==> src/rtl/rob_issue_fifo.sv <==
// Purpose: in-order decoupling buffer between the ROB issue port and register-read/execute.
// Latency: 1 cycle (enqueued at edge N, visible on deq_data_out after edge N); no empty bypass.
// Backpressure: enq_ready_out = count < DEPTH from registered state only; deq side is valid/ready.
//
// Ports:
//   clk_in, rst_in          clock (rising edge), async active-high reset
//   flush_in                sync flush: drops all entries, blocks any fire that cycle
//   enq_valid_in/_ready_out/enq_data_in    ROB-side handshake and packet
//   deq_valid_out/deq_ready_in/deq_data_out execute-side handshake and head packet
//   count_out               occupancy 0..DEPTH
//   almost_full_out         count_out >= AFULL_THRESH

package rob_pkg;

  typedef struct packed {
    logic        valid;
    logic [15:0] uop;
    logic [5:0]  ptr;
    logic [6:0]  prd;
    logic [6:0]  prs1;
    logic [6:0]  prs2;
  } rob_issue;

endpackage

module rob_issue_fifo #(
  parameter int unsigned DEPTH        = 8,        // power of 2, >= 2
  parameter int unsigned AFULL_THRESH = DEPTH - 2
) (
  input  logic                     clk_in,
  input  logic                     rst_in,
  input  logic                     flush_in,
  input  logic                     enq_valid_in,
  input  rob_pkg::rob_issue        enq_data_in,
  output logic                     enq_ready_out,
  output logic                     deq_valid_out,
  output rob_pkg::rob_issue        deq_data_out,
  input  logic                     deq_ready_in,
  output logic [$clog2(DEPTH):0]   count_out,
  output logic                     almost_full_out
);

  localparam int unsigned AW = $clog2(DEPTH);
  localparam int unsigned CW = AW + 1;

  rob_pkg::rob_issue mem_q [DEPTH];

  logic [AW-1:0] wr_ptr_q, wr_ptr_d;
  logic [AW-1:0] rd_ptr_q, rd_ptr_d;
  logic [CW-1:0] count_q,  count_d;

  logic enq_fire;
  logic deq_fire;

  // Both ready/valid derive only from registered count, so there is no
  // combinational path from deq_ready_in to enq_ready_out.
  assign enq_ready_out   = (count_q < CW'(DEPTH));
  assign deq_valid_out   = (count_q != '0);
  assign almost_full_out = (count_q >= CW'(AFULL_THRESH));
  assign count_out       = count_q;
  assign deq_data_out    = mem_q[rd_ptr_q];

  assign enq_fire = enq_valid_in & enq_ready_out & ~flush_in;
  assign deq_fire = deq_valid_out & deq_ready_in & ~flush_in;

  always_comb begin
    wr_ptr_d = wr_ptr_q;
    rd_ptr_d = rd_ptr_q;
    count_d  = count_q;
    if (flush_in) begin
      wr_ptr_d = '0;
      rd_ptr_d = '0;
      count_d  = '0;
    end else begin
      // DEPTH is a power of 2, so pointer increments wrap naturally.
      if (enq_fire) wr_ptr_d = wr_ptr_q + AW'(1);
      if (deq_fire) rd_ptr_d = rd_ptr_q + AW'(1);
      unique case ({enq_fire, deq_fire})
        2'b10:   count_d = count_q + CW'(1);
        2'b01:   count_d = count_q - CW'(1);
        default: count_d = count_q;
      endcase
    end
  end

  always_ff @(posedge clk_in or posedge rst_in) begin
    if (rst_in) begin
      wr_ptr_q <= '0;
      rd_ptr_q <= '0;
      count_q  <= '0;
    end else begin
      wr_ptr_q <= wr_ptr_d;
      rd_ptr_q <= rd_ptr_d;
      count_q  <= count_d;
    end
  end

  // Storage is cleared on reset so the head output reads as zero straight
  // out of reset (rd_ptr is 0 and entry 0 is zero).
  always_ff @(posedge clk_in or posedge rst_in) begin
    if (rst_in) begin
      for (int i = 0; i < int'(DEPTH); i++) begin
        mem_q[i] <= '0;
      end
    end else if (enq_fire) begin
      mem_q[wr_ptr_q] <= enq_data_in;
    end
  end

  a_count_bound : assert property (@(posedge clk_in) disable iff (rst_in)
    count_q <= CW'(DEPTH));

  a_no_enq_when_full : assert property (@(posedge clk_in) disable iff (rst_in)
    !(enq_fire && (count_q == CW'(DEPTH))));

  a_head_stable : assert property (@(posedge clk_in) disable iff (rst_in)
    (deq_valid_out && !deq_ready_in && !flush_in) |=> $stable(deq_data_out));

endmodule

==> config.mk <==
export PLATFORM = asap7
export DESIGN_NAME = rob_issue_fifo
export DESIGN_NICKNAME = d
export VERILOG_FILES = /design/src/rtl/rob_issue_fifo.sv
export SDC_FILE = /design/constraint.sdc
export NUM_CORES = 1
export LEC_CHECK = 0
export BUFFER_PORTS_ARGS = -buffer_cell BUFx4_ASAP7_75t_R
export CORE_AREA = 2 2 31.6 31.8
export CORNER = WC
export DETAILED_ROUTE_END_ITERATION = 16
export DIE_AREA = 0 0 33.6 33.8
export PLACE_DENSITY = 0.51
export SLEW_MARGIN = 15
export SYNTH_ARGS = -nofsm -noshare
export SYNTH_HDL_FRONTEND = slang
export SYNTH_SLANG_ARGS = --single-unit
==> constraint.sdc <==
# times in ps, capacitances in fF
create_clock -name clk_in -period 2150 [get_ports clk_in]
set_clock_uncertainty 20 [all_clocks]
set_input_delay 537.5 -clock clk_in [delete_from_list [all_inputs] [get_ports clk_in]]
set_output_delay 537.5 -clock clk_in [all_outputs]
set_load 1 [all_outputs]
# Word-level counts from Yosys, hierarchy flattened
# Index checks and enable logic that the tools add are counted.
# classes
n_reduce_logical,5
n_lt_le_gt_ge,5
shifts,0
div,0
n_addsub,4
eq_ne,2
muxes,12
n_mul,0
n_bitwise,7
# op_table
cell,n
$bwmux 352,1
$bmux 44 s3,1
$demux 44 s3,1
$mux 44,3
$mux 3,4
$ge 4x4->1 const B,2
$not 3->4,2
$pmux 4 s2,1
$add 3x1->3 const B,2
$add 4x1->4 const B,1
$and 1x1->1,4
$ge 4x3->1 const B,1
$lt 4x1->1 const B,1
$lt 4x4->1 const B,1
$mux 4,1
$reduce_bool 2->1,2
$reduce_bool 4->1,1
$sub 4x1->4 const B,1
$reduce_bool 3->1,1
$eq 2x1->1 const B,1
$eq 2x2->1 const B,1
$logic_and 1x1->1,1
$not 1->1,1
# word_totals
mem_bits_ro,0
elab_cells,86
ramBits,0
register_bits,362
input_bits,49
memories,0
out_inout_bits,51
latchBits,0

# Logic depth before layout (Yosys ltp)
# Gate-level depths: netlist (run 1).
# depth
word_depth,6
mapped_depth,9

# Worst setup path after synthesis (run 1)
# Ideal clock, no wire load.
# synth_path
path_type,input -> register
start,input port deq_ready_in
end,register count_q[2] (netlist: count_out[2])
cell_stages,8
required_ps,2094.3
setup_ps,35.7
slack_ps,1203.9
arrival_time_ps,890.4
path_cell_list,INVx1 NOR3x2 AND2x2 FAx1 NAND2x1 OR5x1 OAI21x1 AO221x1
# synth_between
elab_chain_len,5
word_cells_on_any_way,7
cone_classes,2 x eq/ne; 2 x mux; 2 x bitwise; 1 x reduce/logical
# synth_rtl
item,line_no,rtl
start: declaration,38,"input logic deq_ready_in,"
$and 1x1->1 * (2 in a row),64,assign deq_fire = deq_valid_out & deq_ready_in & ~flush_in;
$eq 2x1->1 / $eq 2x2->1 (equally long branches),78,"unique case ({enq_fire, deq_fire})"
$pmux 4 s2,78,
$mux 4,70,if (flush_in) begin
end signal: assignment,94,count_q <= count_d;
end: declaration,50,"logic [CW-1:0] count_q, count_d;"
# Mark *: on every way between the ends. The rest lies on a longest branch, timed or not.
# A chain may end at the register's enable or synchronous reset.

==> impl_results.md, run 1 <==
* Outcome: finished clean
* Chip height at 33.80 microns
* Worst path max stage delay at approximately 120 ps
* CP Max Fanout at 78
* Mean post-synth cell area at about 0.14 sq um
* Sequential fraction of the synthesis area at 48.03%
* Setup violators final at 0
* Drt first pass iters at 4
* Total CTS buffers at 23
* Post-CTS Setup Repair Bufs at 0
* Hold depth at 2
* Row cnt at between 100 and 150
* Total GRT Usage at under 10%
* Fraction of layout cells with a size suffix above 1 at approximately 30%
* Post-detailed-route count of antenna-violating nets at 0
* Ant diodes at 0
* Core Footprint at 869.3 sq um
* Fmax achieved at 767.1 MHz
* Syn Inst Count at approximately 2000
* Drt total wl at approximately 7 mm
* Setup slack at placement at about 1000 ps
* Type of destination of the critical path: primary output
* Clock root buffer: BUFx8
* Placed Area at 307.2 sq um
* Peak VDD IR at between 0.6 and 0.7 mV
* Synth unique cells at 32
* Leak Pwr at 3088 nW
* Dpl hpwl at around 4.1 mm
* Most common cell after layout, fill and taps aside: OA21x2
* Slew HR at 15.97%
* Clk Latency, worst-skew pair at around 130 ps
* Endpoints failing hold at 0
* Post-CTS resize count at 0
* Area leader, netlist: DFFASRHQNx1
* Crit path depth at 6
* Yosys reg bits at about 360
* CTS Sinks at 362
* Final WS setup at 846.4 ps
* Largest cells by area after synthesis: DFFASRHQNx1 48%, OA21x2 14%, NAND2x1 11%
* Pin count of the biggest net entering global routing at slightly below 90
* DRC at 0
* Fin area at between 300 and 400 sq um
* Starting DRT DRC Count at about 400
* RSZ-0062 raised after global routing: false
* M2 Routed Length at between 2 and 3 mm
* Number of global-route vias before repair at around 18000
* GRT overflow at 0
* Max cap viols at 0
* Largest buffer count on any clock path at 3
* FILL cells at ~4300
* Synth top area share at approximately 48%
* CTS tree: built
* CP Cell Sequence: BUFx2 -> BUFx5 -> OA211x2 -> OR3x1 -> OA21x2 -> BUFx4
* Setup TNS at 0 ps
* First-pass GRT wire length at approximately 11 mm
* PwrDens at around 1500 nW/um^2
* Storage cell area at 137.2 sq um
* Die W at roughly 34 microns
* CP Data Arrival Time at approximately 750 ps
* Starting Density at 32.86%
* Buf+Inv Stages, Crit Path at 3
* Yosys warns at 1
* IO Port Bufs at 99
* Fin. max-slew vios at 0
* Critical Path Source Type: register
* Most frequent cells in the layout: 396 x OA21x2, 362 x DFFASRHQNx1, 362 x TIEHIx1
* M3 Wirelength at ~3.6 mm
* Multi-input gate area at 120.1 sq um
* CTS Hold Bufs at 0
* Mapped Area at between 200 and 300 sq um
* CP required at between 1500 and 2000 ps
* Gp weighted congestion at between 0.5 and 0.6
* Critical path class: register to primary output
* Crit share post-route at 60.63%
* Worst-path clk slew at between 20 and 25 ps
* Area Growth Syn to Fin at 10.71%
* Critical path's top delay family: buffers and inverters
* Total Nets Final at 2458
* Total number of vias at 19750
* CTS H-tree lvls at 1
* Ports at 100
* Vias per cell at approximately 7.3
* Worst-Margin Slew at 268.9 ps
* Critical path's slowest cell: OA211x2
* WL per Instance at between 2 and 3 microns
* DR WL M4 at roughly 450 microns
* Reg2reg path depth at 6
* Worst min path class: register to register
* Die area at 1136 sq um
* Tmin final at 1304 ps
==> worst min-delay path, cell delays in order, from the launching register on <==
cell and delay [ps]:
DFFASRHQNx1 86, NAND2x1 16, OA21x2 24
==> logic make-up (layout without fill, tap and decap cells) <==
group	count (synthesis)	in the layout	synth area share (%)
AOI/OAI and AO/OA	675	675	24.13
xor gates and xnor gates	4	4	0.2297
adders and majority gates	1	1	0.07145
buffers and inverters	442	454	9.926
DFF	362	362	48.03
other	1	362	0.01531
and+or+nand+nor	566	566	17.60
==> synth_stat cells, drive strengths merged <==
library cell  instances
OAI21                 2
OR5                   7
OR4                   5
NAND2               357
NOR2                 49
FA                    1
AO32                  1
AOI21                 2
DFFASRHQN           362
XNOR2                 4
NOR3                  1
OR2                   2
INV                 280
AND2                  7
AO221                 1
OA211               134
TIEHI                 1
OA21                396
AND4                  2
AND3                  3
BUF                 162
OR3                 133
AO21                139
==> registers in the layout, indices dropped and copies added (netlist names) <==
name	cells
count_out	4
mem_q	352
rd_ptr_q	3
wr_ptr_q	3
==> final cells by class <==
type | count | share of cell area, %
timing repair buffer | 133 | 4.329
clock inverter | 10 | 0.2812
tap | 273 | 2.517
multi-input combinational | 1246 | 37.96
tie | 362 | 5.006
inverter | 280 | 3.918
clock buffer | 31 | 2.600
sequential | 362 | 43.39
==> path summary, 6_finish.rpt <==
kind,from,end,slack (ps)
max in group asynchronous,rst_in,mem_q[104],1160
min in group asynchronous,rst_in,mem_q[206],430
min reg2reg,mem_q[176],mem_q[176],82
min,mem_q[176],mem_q[176],82
max,rd_ptr_q[1],deq_data_out[17],846
max reg2reg,wr_ptr_q[0],mem_q[69],1446
==> metrics by stage <==
| stage | hold slack (ps) | cells | power [mW] | util [%] |
|---|---|---|---|---|
| 2_1_floorplan | 79.81 | 2412 | 0.3139 | - |
| 3_3_place_gp | 82.60 | 2656 | 0.3394 | 35.34 |
| 3_5_place_dp | 82.19 | 2656 | 0.3398 | 35.34 |
| 4_1_cts | 82.86 | 2697 | 0.4633 | 36.38 |
| 5_1_grt | 84.36 | 2697 | 0.4770 | 36.38 |
| 6_report | 82.44 | 2697 | 0.4600 | 36.38 |
==> layer usage <==
layer | up-vias | share of wire [%] | track usage, %
M7 | - | 0 | 0
M6 | 0 | 0 | 0
M5 | 0 | 1.8 | 1.084
M4 | 112 | 6.3 | 1.193
M3 | 853 | 51 | 15.37
M2 | 11730 | 41 | 17.79
M1 | 7056 | - | -
==> power breakdown <==
part,internal (mW),total [mW],switching (mW)
clock,0.0645,0.123,0.0584
combinational,0.0818,0.142,0.0585
sequential,0.173,0.195,0.0210
Power figures use the tool's default switching activity.
==> inputs of run 2 (changes only) <==
==> constraint.sdc (replaced) <==
# times in ps, capacitances in fF
create_clock -name clk_in -period 1150 [get_ports clk_in]
set_clock_uncertainty 20 [all_clocks]
set_input_delay 287.5 -clock clk_in [delete_from_list [all_inputs] [get_ports clk_in]]
set_output_delay 287.5 -clock clk_in [all_outputs]
set_load 1 [all_outputs]
==> impl_results.md, run 2 (synthesized netlist as in run 1, its figures left out) <==
* Endpoints failing hold at 0 (unchanged)
* Total number of vias at 19570 (-0.95%)
* CP Cell Sequence: INVx2 -> BUFx3 -> OA211x2 -> OR3x1 -> OA21x2 -> BUFx4
* GRT overflow at 0 (unchanged)
* M2 Routed Length at 2.736 mm (-6.9%)
* Starting Density at 32.86% (unchanged)
* Die area at 1136 sq um (unchanged)
* Core Footprint at 869.3 sq um (unchanged)
* Most common cell after layout, fill and taps aside: OA21x2
* Critical path's slowest cell: DFFASRHQNx1
* Chip height at 33.80 microns (unchanged)
* Area Growth Syn to Fin at 11.26%
* CP Max Fanout at 24 (-69%)
* Ant diodes at 0 (unchanged)
* Slew HR at 21.63% (+5.7 points)
* First-pass GRT wire length at 10.35 mm (-2.0%)
* Ports at 100 (unchanged)
* WL per Instance at 2.542 microns (-3.8%)
* Post-CTS resize count at 0 (unchanged)
* Clock root buffer: BUFx8
* Largest register FFs at 352 (unchanged)
* Crit share post-route at 87.82%
* CTS H-tree lvls at 1 (unchanged)
* Total CTS buffers at 24 (+4.3%)
* CP Data Arrival Time at 702 ps (-44 ps)
* Worst-path clk slew at 24 ps (about the same)
* Starting DRT DRC Count at 382 (-4.0%)
* Worst-Margin Slew at 250.8 ps (-18.13 ps)
* Row cnt at 109 (unchanged)
* Gp weighted congestion at 0.5419 (-1.2%)
* Leak Pwr at 3115 nW (+0.85%)
* Drt first pass iters at 4 (unchanged)
* Setup violators final at 0 (unchanged)
* Peak VDD IR at 1.022 mV (+52%)
* PwrDens at 2752 nW/um^2 (+89%)
* Critical Path Source Type: register
* Total Nets Final at 2464 (+0.24%)
* CP required at 843 ps (-750 ps)
* Post-detailed-route count of antenna-violating nets at 0 (unchanged)
* Vias per cell at 7.233 (-1.2%)
* Most frequent cells in the layout: 396 x OA21x2, 362 x DFFASRHQNx1, 362 x TIEHIx1
* Power, Total at 0.8748 mW (+90%)
* Die W at 33.60 microns (unchanged)
* Fmax achieved at slightly below 1000 MHz
* RSZ-0062 raised after global routing: false
* CTS tree: built
* Pin count of the biggest net entering global routing at 89 (unchanged)
* Fraction of layout cells with a size suffix above 1 at 30.22% (+0.23 points)
* Post-CTS Setup Repair Bufs at 0 (unchanged)
* Worst min path class: register to register
* Largest buffer count on any clock path at 3 (unchanged)
* Drt total wl at 6.875 mm (-3.5%)
* IO Port Bufs at 99 (unchanged)
* Total GRT Usage at 7.097% (-0.22 points)
* Worst path max stage delay at 160 ps (+42 ps)
* Tmin final at ~1000 ps
* Top Layer Used: M5
* Outcome: finished clean
* Number of global-route vias before repair at 17560 (+0.22%)
* DRC at 0 (unchanged)
* Dpl hpwl at 4.145 mm (about the same)
* DR WL M4 at 526 microns (+17%)
* Reg with most FFs: mem_q
* CTS Sinks at 362 (unchanged)
* M3 Wirelength at 3.483 mm (-3.4%)
* Max cap viols at 0 (unchanged)
* Setup TNS at 0 ps (unchanged)
* Critical path class: register to primary output
* Type of destination of the critical path: primary output
* Clk Latency, worst-skew pair at 139 ps (+4 ps)
* CTS Hold Bufs at 0 (unchanged)
* Fin. max-slew vios at 0 (unchanged)
run 2: cell types whose count changed in the layout (fill, tap and decap cells not counted), sizes merged:
cell / change
CKINVDC: +1
INV: -3
BUF: +10
run 2: area by class of cell:
class / instances / area, sq um
fillers: 4264 / 551.4
flip-flops and latches: 362 / 137.2
multi-input cells: 1246 / 120.1
tie cells: 362 / 15.83
repair buffers: 138 / 13.91
inverters: 280 / 12.47
clock buffers: 36 / 9.419
well taps: 273 / 7.961
clock inverters: 8 / 0.9769
run 2: critical path, delay by kind of cell, from the launching register on:
family	cells	cell delay [ps]
and+or+nand+nor	1	46
AOI/OAI and AO/OA	2	109
DFF	1	160
buffers and inverters	3	231
run 2: worst paths after layout:
kind,slack [ps],from,end,depth (start not counted)
min in group asynchronous,166,rst_in,count_out[2],2
worst min-delay path,82,mem_q[276],mem_q[276],2
worst max register to register,490,count_out[3],mem_q[148],4
max in group asynchronous,714,rst_in,mem_q[320],3
worst min register to register,82,mem_q[276],mem_q[276],2
worst max-delay path,140,rd_ptr_q[1],deq_data_out[14],6
run 2: per-stage QoR:
stage	worst slack, ps	utilization (%)	instances	hold WS, ps	area, sq um
2_1_floorplan	269.6	-	2412	79.81	301.5
3_3_place_gp	290.9	35.37	2661	82.68	307.5
3_5_place_dp	287.4	35.37	2661	82.11	307.5
4_1_cts	133.6	36.56	2705	82.93	317.9
5_1_grt	102.0	36.56	2705	85.61	317.9
6_report	140.1	36.56	2705	82.32	317.9
run 2: where the power goes:
group	total (mW)	internal, mW	switching, mW
Sequential	0.363	0.323	0.0392
Combinational	0.264	0.153	0.109
Clock	0.248	0.137	0.110
run 2: routing by layer:
layer / vias up / GRT usage [%]
M7: - / 0
M6: 0 / 0
M5: 0 / 1.035
M4: 117 / 1.555
M3: 875 / 15.14
M2: 11500 / 16.63
M1: 7070 / -
==> inputs of run 3 (changes only) <==
--- a/config.mk
+++ b/config.mk
@@ -5,12 +5,12 @@
 export SDC_FILE = /design/constraint.sdc
 export NUM_CORES = 1
 export LEC_CHECK = 0
-export BUFFER_PORTS_ARGS = -buffer_cell BUFx4_ASAP7_75t_R
 export CORE_AREA = 2 2 31.6 31.8
 export CORNER = WC
 export DETAILED_ROUTE_END_ITERATION = 16
 export DIE_AREA = 0 0 33.6 33.8
-export PLACE_DENSITY = 0.51
+export DONT_BUFFER_PORTS = 1
+export PLACE_DENSITY = 0.5
 export SLEW_MARGIN = 15
 export SYNTH_ARGS = -nofsm -noshare
 export SYNTH_HDL_FRONTEND = slang
==> impl_results.md, run 3 (synthesized netlist as in run 1, its figures left out) <==
* Fmax achieved at 999.5 MHz (+0.94%)
* Cell Int Power at 0.5938 mW (-3.2%)
* DRC at 0 (unchanged)
* CP Data Arrival Time at 693 ps (-9 ps)
* Die area at 1136 sq um (unchanged)
* CTS H-tree lvls at 1 (unchanged)
* CTS Sinks at 362 (unchanged)
* # placed instances at 2562 (-3.7%)
* Hold Path End: mem_q[271]
* Fraction of layout cells with a size suffix above 1 at 27.42% (-2.8 points)
* Most common cell after layout, fill and taps aside: OA21x2
* Worst-Margin Slew at 259.0 ps (+8.260 ps)
* Outcome: finished clean
* Clk Latency, worst-skew pair at 137 ps (about the same)
* Starting Density at 32.86% (unchanged)
* Reg2Reg Setup Slack at 497 ps (+7 ps)
* Post-CTS resize count at 0 (unchanged)
* Sw Share at 29.34% (-0.21 points)
* Total GRT Usage at 7.136% (+0.039 points)
* GRT overflow at 0 (unchanged)
* Hold depth at 2 (unchanged)
* Gp weighted congestion at 0.5390 (-0.54%)
* Placed Area at 297.4 sq um (-3.3%)
* Chip height at 33.80 microns (unchanged)
* Largest buffer count on any clock path at 3 (unchanged)
* Leak Pwr at 2985 nW (-4.2%)
* Setup violators final at 0 (unchanged)
* M3 Wirelength at 3.353 mm (-3.7%)
* Tmin final at 1000 ps (-9.411 ps)
* Area Growth Syn to Fin at 8.058%
* Dpl hpwl at 4.105 mm (-0.96%)
* Reg2reg path depth at 8 (+4)
* Row cnt at 109 (unchanged)
* Drt total wl at 6.905 mm (+0.44%)
* CTS Hold Bufs at 0 (unchanged)
* IO Port Bufs at 0 (-100%)
* Peak VDD IR at 1.196 mV (+17%)
* Ports at 100 (unchanged)
* Slew HR at 19.05% (-2.6 points)
* Fin. max-slew vios at 0 (unchanged)
* Starting DRT DRC Count at 380 (-0.52%)
* RSZ-0062 raised after global routing: false
* Post-CTS Setup Repair Bufs at 0 (unchanged)
* Min-delay src: mem_q[271]
* Multi-input gate area at 120.1 sq um (unchanged)
* Storage cell area at 137.2 sq um (unchanged)
* Vias per cell at 7.401 (+2.3%)
* Total number of vias at 19330 (-1.2%)
* Worst-path clk slew at 22 ps (-2 ps)
* Most frequent cells in the layout: 396 x OA21x2, 362 x DFFASRHQNx1, 362 x TIEHIx1
* Sequential share of power at 42.9% (+1.4 points)
* Fin area at 308.7 sq um (-2.9%)
* Final core occ at 35.51% (-1.1 points)
* DR WL M4 at 564 microns (+7.2%)
* Drt first pass iters at 4 (unchanged)
* Post-Layout Cell Count at 2611 (-3.5%)
* Total Nets Final at 2371 (-3.8%)
* Total CTS buffers at 24 (unchanged)
* Core Footprint at 869.3 sq um (unchanged)
* Critical Path Source Type: register
* Ant diodes at 0 (unchanged)
* Max cap viols at 0 (unchanged)
* Pin count of the biggest net entering global routing at 92 (+3.4%)
* Clock power frac at 29.1% (+0.8 points)
* Largest register FFs at 352 (unchanged)
* Number of global-route vias before repair at 17490 (-0.35%)
* Setup TNS at 0 ps (unchanged)
* Crit share post-route at 87.00% (-0.82 points)
* Endpoints failing hold at 0 (unchanged)
* Reg with most FFs: mem_q
* CP required at 843 ps (about the same)
* First-pass GRT wire length at 10.36 mm (about the same)
* Post-detailed-route count of antenna-violating nets at 0 (unchanged)
* WL per Instance at 2.645 microns (+4.1%)
* Worst r2r src: count_out[3]
* Logic pwr share at 28.0% (-2.2 points)
* Clock root buffer: BUFx8
* M2 Routed Length at 2.786 mm (+1.8%)
* FILL cells at 4156 (-2.5%)
* Psw at 0.2478 mW (-4.1%)
* Worst min path class: register to register
* Worst reg2reg endpoint: count_out[2]
* CTS tree: built
* CP Max Fanout at 91 (+280%)
* Die W at 33.60 microns (unchanged)
* Type of destination of the critical path: primary output
* Critical path class: register to primary output
* PwrDens at 2736 nW/um^2 (-0.59%)
## run 3: cell count changes in the layout (fill, tap and decap cells not counted), sizes merged
cell  change
INV       -3
BUF      -91
## run 3: layer usage
metal  vias up  share of wire (%)  GRT usage (%)
M1        6884                  -              -
M2       11400                 40          17.08
M3         932                 49          14.53
M4         110                8.2          1.701
M5           0                2.9          1.446
M6           0                  0              0
M7           -                  0              0
## run 3: metrics by stage
stage / power [mW] / hold WS [ps] / worst slack (ps)
finish: 0.8447 / 82.25 / 149.5
global route: 0.8766 / 84.82 / 124.7
CTS: 0.8514 / 82.94 / 154.3
detailed placement: 0.6035 / 82.11 / 309.7
global placement: 0.6020 / 82.36 / 307.8
floorplan: 0.5831 / 79.81 / 269.6
## run 3: worst max-delay path by stage
stage                     start                to  slack (ps)
floorplan                rst_in      count_out[0]         270
global placement    rd_ptr_q[1]  deq_data_out[34]         308
detailed placement  rd_ptr_q[1]  deq_data_out[34]         310
CTS                 rd_ptr_q[1]  deq_data_out[22]         154
global route        rd_ptr_q[1]  deq_data_out[25]         125
finish              rd_ptr_q[1]  deq_data_out[15]         150
## run 3: final cells by class
class,count,share of cell area (%)
Clock buffer,38,3.098
Clock inverter,5,0.2220
Inverter,280,4.038
Multi-Input combinational cell,1246,38.89
Sequential cell,362,44.45
Tap cell,273,2.579
Tie cell,362,5.129
Timing Repair Buffer,45,1.592
## run 3: power groups by stage
stage / Sequential (mW) / Combinational, mW / Clock [mW]
6_report: 0.363 / 0.236 / 0.246
3_3_place_gp: 0.367 / 0.235 / 0
2_1_floorplan: 0.365 / 0.218 / 0
3_5_place_dp: 0.368 / 0.236 / 0
5_1_grt: 0.366 / 0.251 / 0.259
4_1_cts: 0.363 / 0.237 / 0.251
## run 3: worst max-delay path: stages (launching register included)
cell and delay (ps):
DFFASRHQNx1 93, BUFx5 99, BUFx6f 130, NOR2x1 51, AO21x1 41, AO21x1 39
OA21x2 44
